File: src/rtl/prio_arb_pkg.sv
// prio_arb_pkg: shared widths, FSM state type and one-hot helper for prio_arbiter.
package prio_arb_pkg;
  localparam int NUM_REQ = 4;
  localparam int ID_W = 2;
  localparam int CNT_W = 8;
  typedef enum logic {IDLE, GRANT} state_t;
  function automatic logic [NUM_REQ-1:0] id2oh(input logic [ID_W-1:0] id);
    return NUM_REQ'(1) << id;
  endfunction
endpackage

File: src/rtl/prio_enc4v.sv
// prio_enc4v: 4:2 fixed-priority encoder, bit 3 highest, with valid flag.
module prio_enc4v
  import prio_arb_pkg::*;
(
  input  logic [NUM_REQ-1:0] i_req,
  output logic [ID_W-1:0]    o_idx,
  output logic               o_vld
);
  assign o_idx = i_req[3] ? 2'd3 : i_req[2] ? 2'd2 : i_req[1] ? 2'd1 : 2'd0;
  assign o_vld = |i_req;
endmodule

File: src/rtl/prio_arbiter.sv
// prio_arbiter: 4-way priority arbiter with no preemption, hold timeout and revoke masking.
// Define PRIO_ARB_ROUND_ROBIN_EN to rotate priority after every grant end.
module prio_arbiter
  import prio_arb_pkg::*;
#(
  parameter int MAX_HOLD = 16
) (
  input  logic               clk,
  input  logic               rst_n,
  input  logic [NUM_REQ-1:0] req,
  output logic [NUM_REQ-1:0] gnt,
  output logic [ID_W-1:0]    gnt_id,
  output logic               gnt_valid,
  output logic               timeout
);
  localparam logic [CNT_W-1:0] HOLD_LAST = CNT_W'(MAX_HOLD - 1);
  state_t             r_state;
  logic [NUM_REQ-1:0] r_gnt;
  logic [ID_W-1:0]    r_id;
  logic [ID_W-1:0]    r_rev_id;
  logic               r_rev_vld;
  logic [CNT_W-1:0]   r_cnt;
  logic [NUM_REQ-1:0] w_masked;
  logic [NUM_REQ-1:0] w_elig;
  logic [NUM_REQ-1:0] w_enc_in;
  logic [ID_W-1:0]    w_enc_idx;
  logic [ID_W-1:0]    w_win;
  logic               w_enc_vld;
  logic               w_end;
  // A revoked requester sits out one arbitration only when someone else is waiting.
  assign w_masked = req & ~id2oh(r_rev_id);
  assign w_elig   = (r_rev_vld && |w_masked) ? w_masked : req;
`ifdef PRIO_ARB_ROUND_ROBIN_EN
  logic [ID_W-1:0] r_ptr;
  assign w_enc_in = NUM_REQ'({w_elig, w_elig} >> r_ptr);
  assign w_win    = w_enc_idx + r_ptr;
  always_ff @(posedge clk or negedge rst_n)
    if (!rst_n) r_ptr <= '0;
    else if (w_end) r_ptr <= r_id;
`else
  assign w_enc_in = w_elig;
  assign w_win    = w_enc_idx;
`endif
  prio_enc4v u_enc (
    .i_req (w_enc_in),
    .o_idx (w_enc_idx),
    .o_vld (w_enc_vld)
  );
  // Timeout follows the live req so a release in the same cycle suppresses it.
  assign timeout   = (r_state == GRANT) && req[r_id] && (r_cnt >= HOLD_LAST);
  assign w_end     = (r_state == GRANT) && (!req[r_id] || r_cnt >= HOLD_LAST);
  assign gnt       = r_gnt;
  assign gnt_id    = r_id;
  assign gnt_valid = (r_state == GRANT);
  always_ff @(posedge clk or negedge rst_n)
    if (!rst_n) begin
      r_state   <= IDLE;
      r_gnt     <= '0;
      r_id      <= '0;
      r_cnt     <= '0;
      r_rev_vld <= 1'b0;
      r_rev_id  <= '0;
    end else if (r_state == IDLE) begin
      if (w_enc_vld) begin
        r_state   <= GRANT;
        r_gnt     <= id2oh(w_win);
        r_id      <= w_win;
        r_cnt     <= '0;
        r_rev_vld <= 1'b0;
      end
    end else if (w_end) begin
      r_state <= IDLE;
      r_gnt   <= '0;
      r_id    <= '0;
      if (timeout) begin
        r_rev_vld <= 1'b1;
        r_rev_id  <= r_id;
      end
    end else
      r_cnt <= (r_cnt == '1) ? r_cnt : r_cnt + 1'b1;
endmodule
File: config.mk
export PLATFORM = ihp-sg13g2
export DESIGN_NAME = prio_arbiter
export DESIGN_NICKNAME = d
export VERILOG_FILES = /design/src/rtl/prio_arb_pkg.sv /design/src/rtl/prio_enc4v.sv /design/src/rtl/prio_arbiter.sv
export SDC_FILE = /design/constraint.sdc
export NUM_CORES = 1
export LEC_CHECK = 0
export ABC_AREA = 1
export BUFFER_PORTS_ARGS = -buffer_cell sg13g2_buf_2
export CELL_PAD_IN_SITES_DETAIL_PLACEMENT = 1
export CELL_PAD_IN_SITES_GLOBAL_PLACEMENT = 1
export CORE_MARGIN = 17
export CORE_UTILIZATION = 40
export DETAILED_ROUTE_END_ITERATION = 16
export PLACE_DENSITY = 0.8
export SYNTH_ARGS = -nofsm -noshare
export SYNTH_HDL_FRONTEND = slang
export SYNTH_SLANG_ARGS = --single-unit
export TNS_END_PERCENT = 100
File: constraint.sdc
create_clock -name clk -period 1.4 [get_ports clk]
set_clock_uncertainty 0.1 [all_clocks]
set_input_delay 0 -clock clk [delete_from_list [all_inputs] [get_ports clk]]
set_output_delay 0 -clock clk [all_outputs]
set_load 0.02 [all_outputs]
* Yosys cells after proc, flatten, opt, wreduce, memory -nomap -nowiden *
Index checks and enable logic that the tools add are counted.

word-level totals
  flip-flop bits (word level) = 18
  latch bits = 0
  memory bits (writable) = 0
  ROM bits = 0
  input bits = 6
  output and inout bits = 8
  logic and storage cells = 54
  memories kept = 0

operators by class
  $add $sub $neg = 1
  $mul = 0
  divide/modulo/power cells = 0
  $lt $le $gt $ge = 2
  eq/ne operators = 5
  shifts and indexed selects = 2
  mux-type cells = 23
  bitwise gates (word level) = 2
  reductions and logical operators = 13

operator list
  operator               number
  $mux W8                4
  $mux W4                4
  $mux W2                5
  $mux W1                9
  $reduce_and A3 Y1      3
  $add A8 B1 Y8 const B  1
  $eq A8 B8 Y1 const B   1
  $ge A8 B4 Y1 const B   1
  $reduce_or A4 Y1       2
  $shl A1 B2 Y4 const A  2
  $ne A2 B2 Y1 const B   3
  $and A4 B4 Y4          1
  $logic_and A1 B1 Y1    4
  $not A4 Y4             1
  $lt A2 B3 Y1 const B   1
  $bmux W1 S2            1
  $ne A2 B1 Y1 const B   1
  $reduce_and A2 Y1      1
  $reduce_bool A2 Y1     1
  $logic_not A1 Y1       1
  $logic_or A1 B1 Y1     1

* Logic depth before layout (Yosys ltp) *
Gate-level depths: netlist (run 1).

  depth in word-level cells = 12
  depth in mapped cells = 12
  mapped depth without buffers = 12

* Modules after synthesis *
A second synthesis (run 1) with hierarchy kept.

unflattened totals
  cells, all modules = 124
  area, all modules = 1711.0 sq um

modules (own cells, without submodules)
  module        instances  cells each  area an instance (sq um)  seq. area each (sq um)
  prio_arbiter  1          116         1647.5                    881.8
  prio_enc4v    1          8           63.5                      0.0

* Worst setup path after synthesis (run 1) *
OpenSTA, ideal clock, no wires.

  path type = register to register
  start point = register r_rev_id[0]
  end point = register r_cnt[1]
  library setup time = 0.119 ns
  data arrival time = 1.063 ns
  data required time = 1.181 ns
  path slack = 0.117 ns
  stages on the path, launching flop included = 11
  buffers on the path = 0
  period minus slack after synthesis = 1.283 ns
  cell sequence = dfrbpq_1 -> inv_4 -> a21oi_2 -> nor2_1 -> nand2_2 -> nand3_1 -> a21oi_2 -> nand3_1 -> nand2_2 -> nand2_1 -> nand2_1

on the way
  word-level cells in the longest chain between the ends = 9

RTL lines
  item                            RTL line            source
  start: declaration              prio_arbiter.sv:20  logic [ID_W-1:0] r_rev_id;
  start signal: assignment        prio_arbiter.sv:77  r_rev_id <= r_id;
  $shl A1 B2 Y4 *                 prio_arb_pkg.sv:8   return NUM_REQ'(1) << id;
  $not A4 Y4 *                    prio_arbiter.sv:31  assign w_masked = req & ~id2oh(r_rev_id);
  $and A4 B4 Y4 *                 prio_arbiter.sv:31
  $reduce_or A4 Y1                prio_arbiter.sv:32  assign w_elig = (r_rev_vld && |w_masked) ? w_masked : req;
  $logic_and A1 B1 Y1             prio_arbiter.sv:32
  $mux W4 *                       prio_arbiter.sv:32
  $reduce_or A4 Y1 *              prio_enc4v.sv:10    assign o_vld = |i_req;
  $reduce_bool A2 Y1 (no line) *  -
  $reduce_and A3 Y1 (no line) *   -
  end signal: assignment          prio_arbiter.sv:80  r_cnt <= (r_cnt == '1) ? r_cnt : r_cnt + 1'b1;
  end: declaration                prio_arbiter.sv:22  logic [CNT_W-1:0] r_cnt;

Every way passes the cells marked *; elsewhere a longest branch is shown, timed or not.
A chain may end at the register's enable or synchronous reset.

* Worst setup path after layout (run 1) *
Ends and elaborated chain as after synthesis.

==> results.json, run 1 <==
{
  "p_leak_nw": 128,
  "layout-drive-gt1-share_pct": 35.6,
  "taps": 0,
  "synthTopCellsByArea": "dfrbpq_1 49%, nand2_1 16%, nand2_2 4.2%",
  "port_buffers": 13,
  "ys.flop_type": "dfrbpq_1",
  "wl_per_cell_microns": 22.7,
  "period_share_pct": 98.6,
  "firstDrtPassIters": 4,
  "hold_viol_final": 0,
  "worstMarginPinSlew_ns": 0.210,
  "dpl.hpwl_microns": 2770,
  "hp-class": "in2reg",
  "grt_pass1_wl_microns": 5800,
  "grt_max_degree": 9,
  "yosys-top-cells-count": "39 x nand2_1, 18 x dfrbpq_1, 13 x inv_1, 8 x nor2_1, 7 x nand2_2",
  "cts_buffer_depth": 2,
  "insertion_delay_ns": 0.19,
  "crit_path_max_fanout": 7,
  "start_util_pct": 42.1,
  "dieArea_sq_mm": 0.0102,
  "syn_nets": 131,
  "fin_nets": 166,
  "multiInputGateArea_sq_um": 855,
  "finalWeightedCongestion": 0.476,
  "cts_tree": "done",
  "gr-total-overflow": 0,
  "timing.max_cap.violations": 0,
  "min_path_cells": 5,
  "area_delta_synth_final_pct": 18.8,
  "routed_wl_microns": 3620,
  "end_kind": "flop",
  "yosysUniqueCellTypes": 20,
  "crit_type": "reg2reg",
  "critPathLaunchType": "flop",
  "cts_root_buf": "buf_2",
  "num_rows": 17,
  "cts_buffers": 5,
  "antenna_found_initial": 0,
  "synth-seq-cells": 18,
  "rsz0062_at_grt": "yes",
  "pin_count": 14,
  "clkTransAtPathRegs_ns": 0.06,
  "vdd.ir_drop.worst_mv": 6.06,
  "drc": 0,
  "cts.sinks": 18,
  "synth.largest_area_cell": "dfrbpq_1",
  "drv_fanout": 0,
  "max_freq_ghz": 0.724,
  "route.vias.total": 874,
  "synth-seq-area-share_pct": 48.9,
  "core-area_sq_mm": 0.00429,
  "htreeDepth": 2,
  "fin_ws_ns": 0.0193,
  "p_total_w": 0.00160,
  "period_needed_ns": 1.38,
  "worstRegToRegCells": 12,
  "ys_warn_count": 1,
  "synth_top_area_share_pct": 48.9,
  "postRouteAntennaNets": 0,
  "die_h_microns": 101,
  "outcome": "completed",
  "setup_viol_count_final": 0,
  "synth.most_common_cell": "nand2_1",
  "viasPerCell": 5.46,
  "dp_slack_ns": -0.0228,
  "drt_iter0_drc": 75,
  "synthCells": 125,
  "syn_area_sq_mm": 0.00180,
  "grt_pass1_vias": 938,
  "die_w_microns": 101,
  "slew_violations": 0,
  "antenna_cells": 0,
  "grt.total_usage_pct": 5.16,
  "nFillCells": 311,
  "power_density_mw_per_mm2": 749,
  "cp.required_ns": 1.37,
  "crit_arrival_ns": 1.36,
  "ff_latch_area_sq_um": 887,
  "max_slew_margin_pct": 91.6,
  "avgSynthCellArea_sq_um": 14.4
}
state kept, by name, summed over array words and instances, names as in the netlist:
register   count
r_rev_vld      1
r_cnt          8
gnt_id         2
r_rev_id       2
gnt_valid      1
gnt            4
report_power, final:
group	internal, W	switching (W)
clock network	0.0000754	0.000117
logic	0.000175	0.000302
registers	0.000859	0.0000765
total	0.00111	0.000496
cells in the final DEF, fill, tap and decap left out, types with 5 or more instances in the layout:
master    count
nand2_1      31
buf_2        21
inv_1        15
nand2_2      15
dfrbpq_1     15
buf_1        11
nor2_1        6
o21ai_1       5
nor2_2        5
nor2b_2       5
nand3_1       5
final timing paths:
| kind | start | endpoint | slack, ns |
|---|---|---|---|
| max | r_rev_id[0] | r_cnt[1] | 0.02 |
| min | req[3] | gnt[3] | 0.03 |
| min in group asynchronous | rst_n | r_cnt[0] | 0.31 |
| min reg2reg | r_cnt[7] | r_cnt[7] | 0.19 |
| max in group asynchronous | rst_n | gnt_id[1] | 0.61 |
| max reg2reg | r_rev_id[0] | r_cnt[1] | 0.02 |
per-stage QoR:
step	cell area, sq um	utilization [%]	instances	setup TNS [ns]	hold slack [ns]
after floorplan	1800	-	125	0	-0.00299
after global placement	1970	45.8	144	0	0.138
after detailed placement	1970	45.8	144	-0.0232	0.146
after CTS	2040	47.6	152	0	0.0183
after global routing	2140	50.0	160	-0.584	0.0298
final	2140	50.0	160	0	0.0255
cell type report:
type,count,share of cell area (%)
flip-flops and latches,18,41.4
multi-input cells,91,39.9
repair buffers,28,11.3
inverters,16,4.83
clock buffers,5,2.12
clock inverters,2,0.508
timing repair:
action	in CTS	in global routing
pin swaps	0	13
hold endpoints to repair	6	0
resized for setup	2	13
hold buffers	1	0
setup buffers	0	8
endpoints found under the setup margin	3	17
gates cloned	0	0
per-layer routing:
layer	up-vias	GRT usage, %	routed length (microns)
Metal5	-	0	0
Metal4	0	0	80
Metal3	9	6.33	1330
Metal2	390	15.6	2210
Metal1	475	-	-
worst max-delay path, stage by stage, from the launching register on:
cell      delay (ns)
dfrbpq_2        0.25
buf_2           0.10
nand2_2         0.03
nand2_2         0.06
nand2_2         0.04
nor2_2          0.03
nor3_2          0.10
nor2b_2         0.05
nor2_2          0.06
nand3_1         0.18
buf_2           0.15
nand3_1         0.06
nand2_1         0.06
logic make-up after synthesis:
kind of cell	after synthesis	synth area share [%]
AND/OR/NAND/NOR	77	36.9
flip-flops	18	48.9
buffers and inverters	16	5.73
AO/OA/AOI/OAI	14	8.45
(Power assumes the default switching activity.)
==> run 2: changes to the inputs <==
--- a/config.mk
+++ b/config.mk
@@ -12,7 +12,7 @@
 export CORE_MARGIN = 17
 export CORE_UTILIZATION = 40
 export DETAILED_ROUTE_END_ITERATION = 16
-export PLACE_DENSITY = 0.8
+export PLACE_DENSITY_LB_ADDON = 0.1
 export SYNTH_ARGS = -nofsm -noshare
 export SYNTH_HDL_FRONTEND = slang
 export SYNTH_SLANG_ARGS = --single-unit
==> run 2 against run 1 <==
Global-route usage decreased by 0.57 points. Flip-flop and latch count unchanged. Clock power decreased by 3%. Routed wire length decreased by 11%. First-iteration DRC count decreased by 27%. Critical path depth decreased by 1. Die area unchanged. Core utilization decreased by 1.6 points. Critical endpoint is now r_cnt[3]. Highest routed layer unchanged.
==> results.json, run 2 (synthesis gave the netlist of run 1 again) <==
{
  "crit_arrival_ns": 1.26,
  "grt_max_degree": 9,
  "r2r_setup_slack_ns": 0.11,
  "drc": 0,
  "slew_violations": 0,
  "fin_ws_ns": 0.112,
  "cts.sinks": 18,
  "route.vias.total": 864,
  "insertion_delay_ns": 0.19,
  "busiest_layer": "Metal2",
  "wl_per_cell_microns": 20.9,
  "setup_viol_count_final": 0,
  "core-area_sq_mm": 0.00429,
  "crit_path_max_fanout": 4,
  "cp.required_ns": 1.38,
  "viasPerCell": 5.57,
  "finalWeightedCongestion": 0.460,
  "cpMaxStageDelayCell": "dfrbpq_1",
  "period_needed_ns": 1.29,
  "crit_cells": 11,
  "cts_tree": "done",
  "grt_util_metal2_pct": 10.4,
  "cp_num_buf_inv": 4,
  "routed_wl_microns": 3240,
  "cts_buffers": 5,
  "firstDrtPassIters": 4,
  "grt_pass1_wl_microns": 5180,
  "fin_nets": 161,
  "max_freq_ghz": 0.777,
  "p_total_w": 0.00158,
  "pin_count": 14,
  "dieArea_sq_mm": 0.0102,
  "period_share_pct": 92.0,
  "p_leak_nw": 132,
  "slowest_delay_ns": 0.21,
  "top_register": "r_cnt",
  "rr_endpoint": "r_cnt[3]",
  "critPathLaunchType": "flop",
  "crit_chain": "nand2_1 -> inv_1 -> nand2_1 -> inv_1 -> nand2_1 -> nand3b_1 -> o21ai_1 -> buf_2 -> buf_1 -> nand3_1 -> nand2_1",
  "taps": 0,
  "hp-class": "in2reg",
  "worstRegToRegCells": 11,
  "crit_end": "r_cnt[3]",
  "die_h_microns": 101,
  "metal4_usage_pct": 0,
  "antenna_cells": 0,
  "dp_slack_ns": -0.0174,
  "crit_top_cell": "nand2_1",
  "die_w_microns": 101,
  "vdd.ir_drop.worst_mv": 6.00,
  "antenna_found_initial": 0,
  "grt_pass1_vias": 922,
  "grt.total_usage_pct": 4.58,
  "start_util_pct": 42.1,
  "crit_type": "reg2reg",
  "r2r-start": "r_cnt[0]",
  "mostFrequentLayoutCell": "nand2_1",
  "port_buffers": 13,
  "power_density_mw_per_mm2": 760,
  "path_delay_family": "simple AND/OR/NAND/NOR gates",
  "fin_util_pct": 48.4,
  "layout-drive-gt1-share_pct": 29.7,
  "final_cell_mix": "38 x nand2_1, 19 x buf_2, 16 x dfrbpq_1",
  "timing.max_cap.violations": 0,
  "postRouteAntennaNets": 0,
  "htreeDepth": 2,
  "clkTransAtPathRegs_ns": 0.06,
  "metal3_usage_pct": 8.16,
  "end_kind": "flop",
  "drv_fanout": 0,
  "cts_buffer_depth": 2,
  "drt_iter0_drc": 55,
  "largest_reg_flops": 8,
  "gr-total-overflow": 0,
  "critPathLaunch": "r_cnt[0]",
  "max_slew_margin_pct": 91.3,
  "worstMarginPinSlew_ns": 0.219,
  "area_delta_synth_final_pct": 15.1,
  "num_rows": 17,
  "hold_viol_final": 0,
  "dpl.hpwl_microns": 2640,
  "cts_root_buf": "buf_2",
  "outcome": "completed"
}
run 2: layer usage:
layer / wire, microns / share of wire [%]
Metal5: 0 / 0
Metal4: 4 / 0.12
Metal3: 1540 / 47
Metal2: 1700 / 52
run 2: worst min path at each step:
| stage | from | end | depth (start not counted) |
|---|---|---|---|
| floorplan | rst_n | gnt[0] | 0 |
| global placement | rst_n | gnt_id[1] | 1 |
| detailed placement | rst_n | r_cnt[5] | 1 |
| CTS | req[3] | gnt_id[1] | 5 |
| global route | req[3] | gnt[3] | 5 |
| finish | req[3] | gnt[3] | 5 |
run 2: final cells by class:
class	count	area (sq um)
Timing Repair Buffer	23	209
Clock buffer	5	45.4
Multi-Input combinational cell	91	822
Inverter	16	103
Sequential cell	18	885
Fill cell	316	2210
Clock inverter	2	10.9
run 2: repair_timing:
item | CTS | global route
setup buffers | 1 | 2
hold buffers | 1 | 0
setup endpoints to repair | 14 | 15
resized for setup | 1 | 2
endpoints found under the hold margin | 4 | 0
pin swaps | 0 | 1
run 2: metrics by stage:
stage	hold WS, ns	instance area, sq um	instances	TNS (ns)
3_3_place_gp	0.128	1970	144	0
2_1_floorplan	-0.00299	1800	125	0
5_1_grt	0.0391	2080	155	-0.0460
6_report	0.0303	2080	155	0
4_1_cts	0.0226	2050	153	0
3_5_place_dp	0.129	1970	144	-0.0499
run 2: worst min-delay path, cell delays in order:
cell	delay, ns
buf_2	0.09
nand2_1	0.05
nor2_1	0.05
inv_1	0.05
nand2_1	0.05
run 2: power breakdown:
part | switching, W | internal (W)
sequential | 0.0000732 | 0.000857
combinational | 0.000284 | 0.000176
clock | 0.000112 | 0.0000751
==> run 3: changes to the inputs <==
--- a/config.mk
+++ b/config.mk
@@ -12,6 +12,7 @@
 export CORE_MARGIN = 17
 export CORE_UTILIZATION = 40
 export DETAILED_ROUTE_END_ITERATION = 16
+export HOLD_SLACK_MARGIN = 0.12
 export PLACE_DENSITY_LB_ADDON = 0.1
 export SYNTH_ARGS = -nofsm -noshare
 export SYNTH_HDL_FRONTEND = slang
==> run 3 against run 2 <==
First-iteration DRC count is 31% lower. Sequential share of layout area decreased by 1.3 points. Routed wire length rose by 1.4%. Final area is 3.1% higher. Largest power group unchanged. Fmax down 1.5%. Critical endpoint unchanged. Largest cell class unchanged. Global-route usage is essentially flat.
==> results.json, run 3 (synthesis gave the netlist of run 1 again) <==
{
  "vdd.ir_drop.worst_mv": 5.98,
  "worstMarginPinSlew_ns": 0.219,
  "viasPerCell": 5.47,
  "slowest_delay_ns": 0.36,
  "crit_chain": "dlygate4sd3_1 -> buf_2 -> inv_1 -> a21oi_2 -> nor2_1 -> nand2_2 -> nand2_2 -> nand2_1 -> nand2_2 -> nor2_2 -> nand3_1 -> buf_4 -> buf_1 -> nand3_1 -> nand2_1",
  "power_switching_w": 0.000469,
  "grt_max_degree": 9,
  "period_needed_ns": 1.31,
  "htreeDepth": 2,
  "pwr-share-clk_pct": 11.8,
  "fin_nets": 165,
  "timing.max_cap.violations": 0,
  "setup_tns_ns": 0,
  "fin_util_pct": 49.9,
  "period_share_pct": 93.4,
  "pin_count": 14,
  "start_util_pct": 42.1,
  "grt_pass1_wl_microns": 5240,
  "cp_num_buf_inv": 5,
  "grt.total_usage_pct": 4.62,
  "crit_type": "in2reg",
  "postRouteAntennaNets": 0,
  "drc": 0,
  "crit_path_max_fanout": 5,
  "final_cell_mix": "38 x nand2_1, 19 x buf_2, 16 x dfrbpq_1",
  "max_freq_ghz": 0.765,
  "antenna_found_initial": 0,
  "largest_reg_flops": 8,
  "route.vias.total": 870,
  "cpMaxStageDelayCell": "dlygate4sd3_1",
  "core-area_sq_mm": 0.00429,
  "insertion_delay_ns": 0.19,
  "cts_tree": "done",
  "taps": 0,
  "grt_pass1_vias": 929,
  "drv_fanout": 0,
  "finalWeightedCongestion": 0.460,
  "num_rows": 17,
  "crit_arrival_ns": 1.28,
  "port_buffers": 13,
  "area_delta_synth_final_pct": 18.7,
  "p_int_w": 0.00111,
  "dp_cells": 144,
  "drt_iter0_drc": 38,
  "routed_wl_microns": 3290,
  "dieArea_sq_mm": 0.0102,
  "path_delay_family": "buffers and inverters",
  "outcome": "completed",
  "combPwrFrac_pct": 29.4,
  "slew_violations": 0,
  "die_h_microns": 101,
  "max_slew_margin_pct": 91.3,
  "dp_slack_ns": -0.0174,
  "final_cells": 159,
  "firstDrtPassIters": 4,
  "end_kind": "flop",
  "hp-class": "reg2reg",
  "sw_frac_of_total_pct": 29.6,
  "cts_buffers": 5,
  "top_register": "r_cnt",
  "hold_viol_final": 0,
  "setup_viol_count_final": 0,
  "dpl.hpwl_microns": 2640,
  "antenna_cells": 0,
  "cts_buffer_depth": 2,
  "p_total_w": 0.00158,
  "power_density_mw_per_mm2": 739,
  "p_leak_nw": 129,
  "p_seq_share_pct": 58.8,
  "cp.required_ns": 1.38,
  "clkTransAtPathRegs_ns": 0.06,
  "die_w_microns": 101,
  "cts.sinks": 18,
  "crit_top_cell": "nand2_2",
  "critPathLaunchType": "input pin",
  "gr-total-overflow": 0,
  "layout-drive-gt1-share_pct": 28.9,
  "cts_root_buf": "buf_2",
  "fin_ws_ns": 0.0931,
  "mostFrequentLayoutCell": "nand2_1",
  "wl_per_cell_microns": 20.7
}
==> run 3: area by class of cell <==
type | count | area [sq um]
Clock buffer | 5 | 45.4
Multi-Input combinational cell | 91 | 822
Fill cell | 312 | 2150
Inverter | 16 | 103
Timing Repair Buffer | 27 | 274
Sequential cell | 18 | 885
Clock inverter | 2 | 10.9
==> run 3: path summary, 6_finish.rpt <==
path,cells past startpoint,slack [ns],startpoint,endpoint
setup / recovery,15,0.09,req[3],r_cnt[3]
hold / removal,1,0.19,r_cnt[7],r_cnt[7]
setup reg to reg,11,0.12,r_cnt[0],r_cnt[3]
hold reg to reg,1,0.19,r_cnt[7],r_cnt[7]
max in group asynchronous,3,0.62,rst_n,r_cnt[3]
min in group asynchronous,2,0.29,rst_n,r_cnt[5]
==> run 3: through the flow <==
stage	hold WS, ns	area (sq um)
3_3_place_gp	0.128	1970
3_5_place_dp	0.129	1970
5_1_grt	0.198	2140
4_1_cts	0.195	2120
6_report	0.192	2140
2_1_floorplan	-0.00299	1800
==> run 3: layer usage <==
metal / track usage (%) / vias to the layer above / routed length, microns
Metal3: 8.23 / 4 / 1540
Metal4: 0 / 0 / 14
Metal1: - / 473 / -
Metal5: 0 / - / 0
Metal2: 10.5 / 393 / 1730
==> run 3: power groups by stage <==
stage / combinational [W] / sequential, W / clock [W]
after floorplan: 0.000255 / 0.000966 / 0
after global placement: 0.000438 / 0.000942 / 0
after detailed placement: 0.000442 / 0.000943 / 0
after CTS: 0.000451 / 0.000932 / 0.000192
after global routing: 0.000523 / 0.000942 / 0.000212
final: 0.000465 / 0.000930 / 0.000187
==> run 3: repair_timing <==
action                     4_1_cts  5_1_grt
hold endpoints to repair        11        0
hold buffers                     5        0
pin swaps                        0        1
setup endpoints to repair       14       15
resized for setup                1        2
setup buffers                    1        2
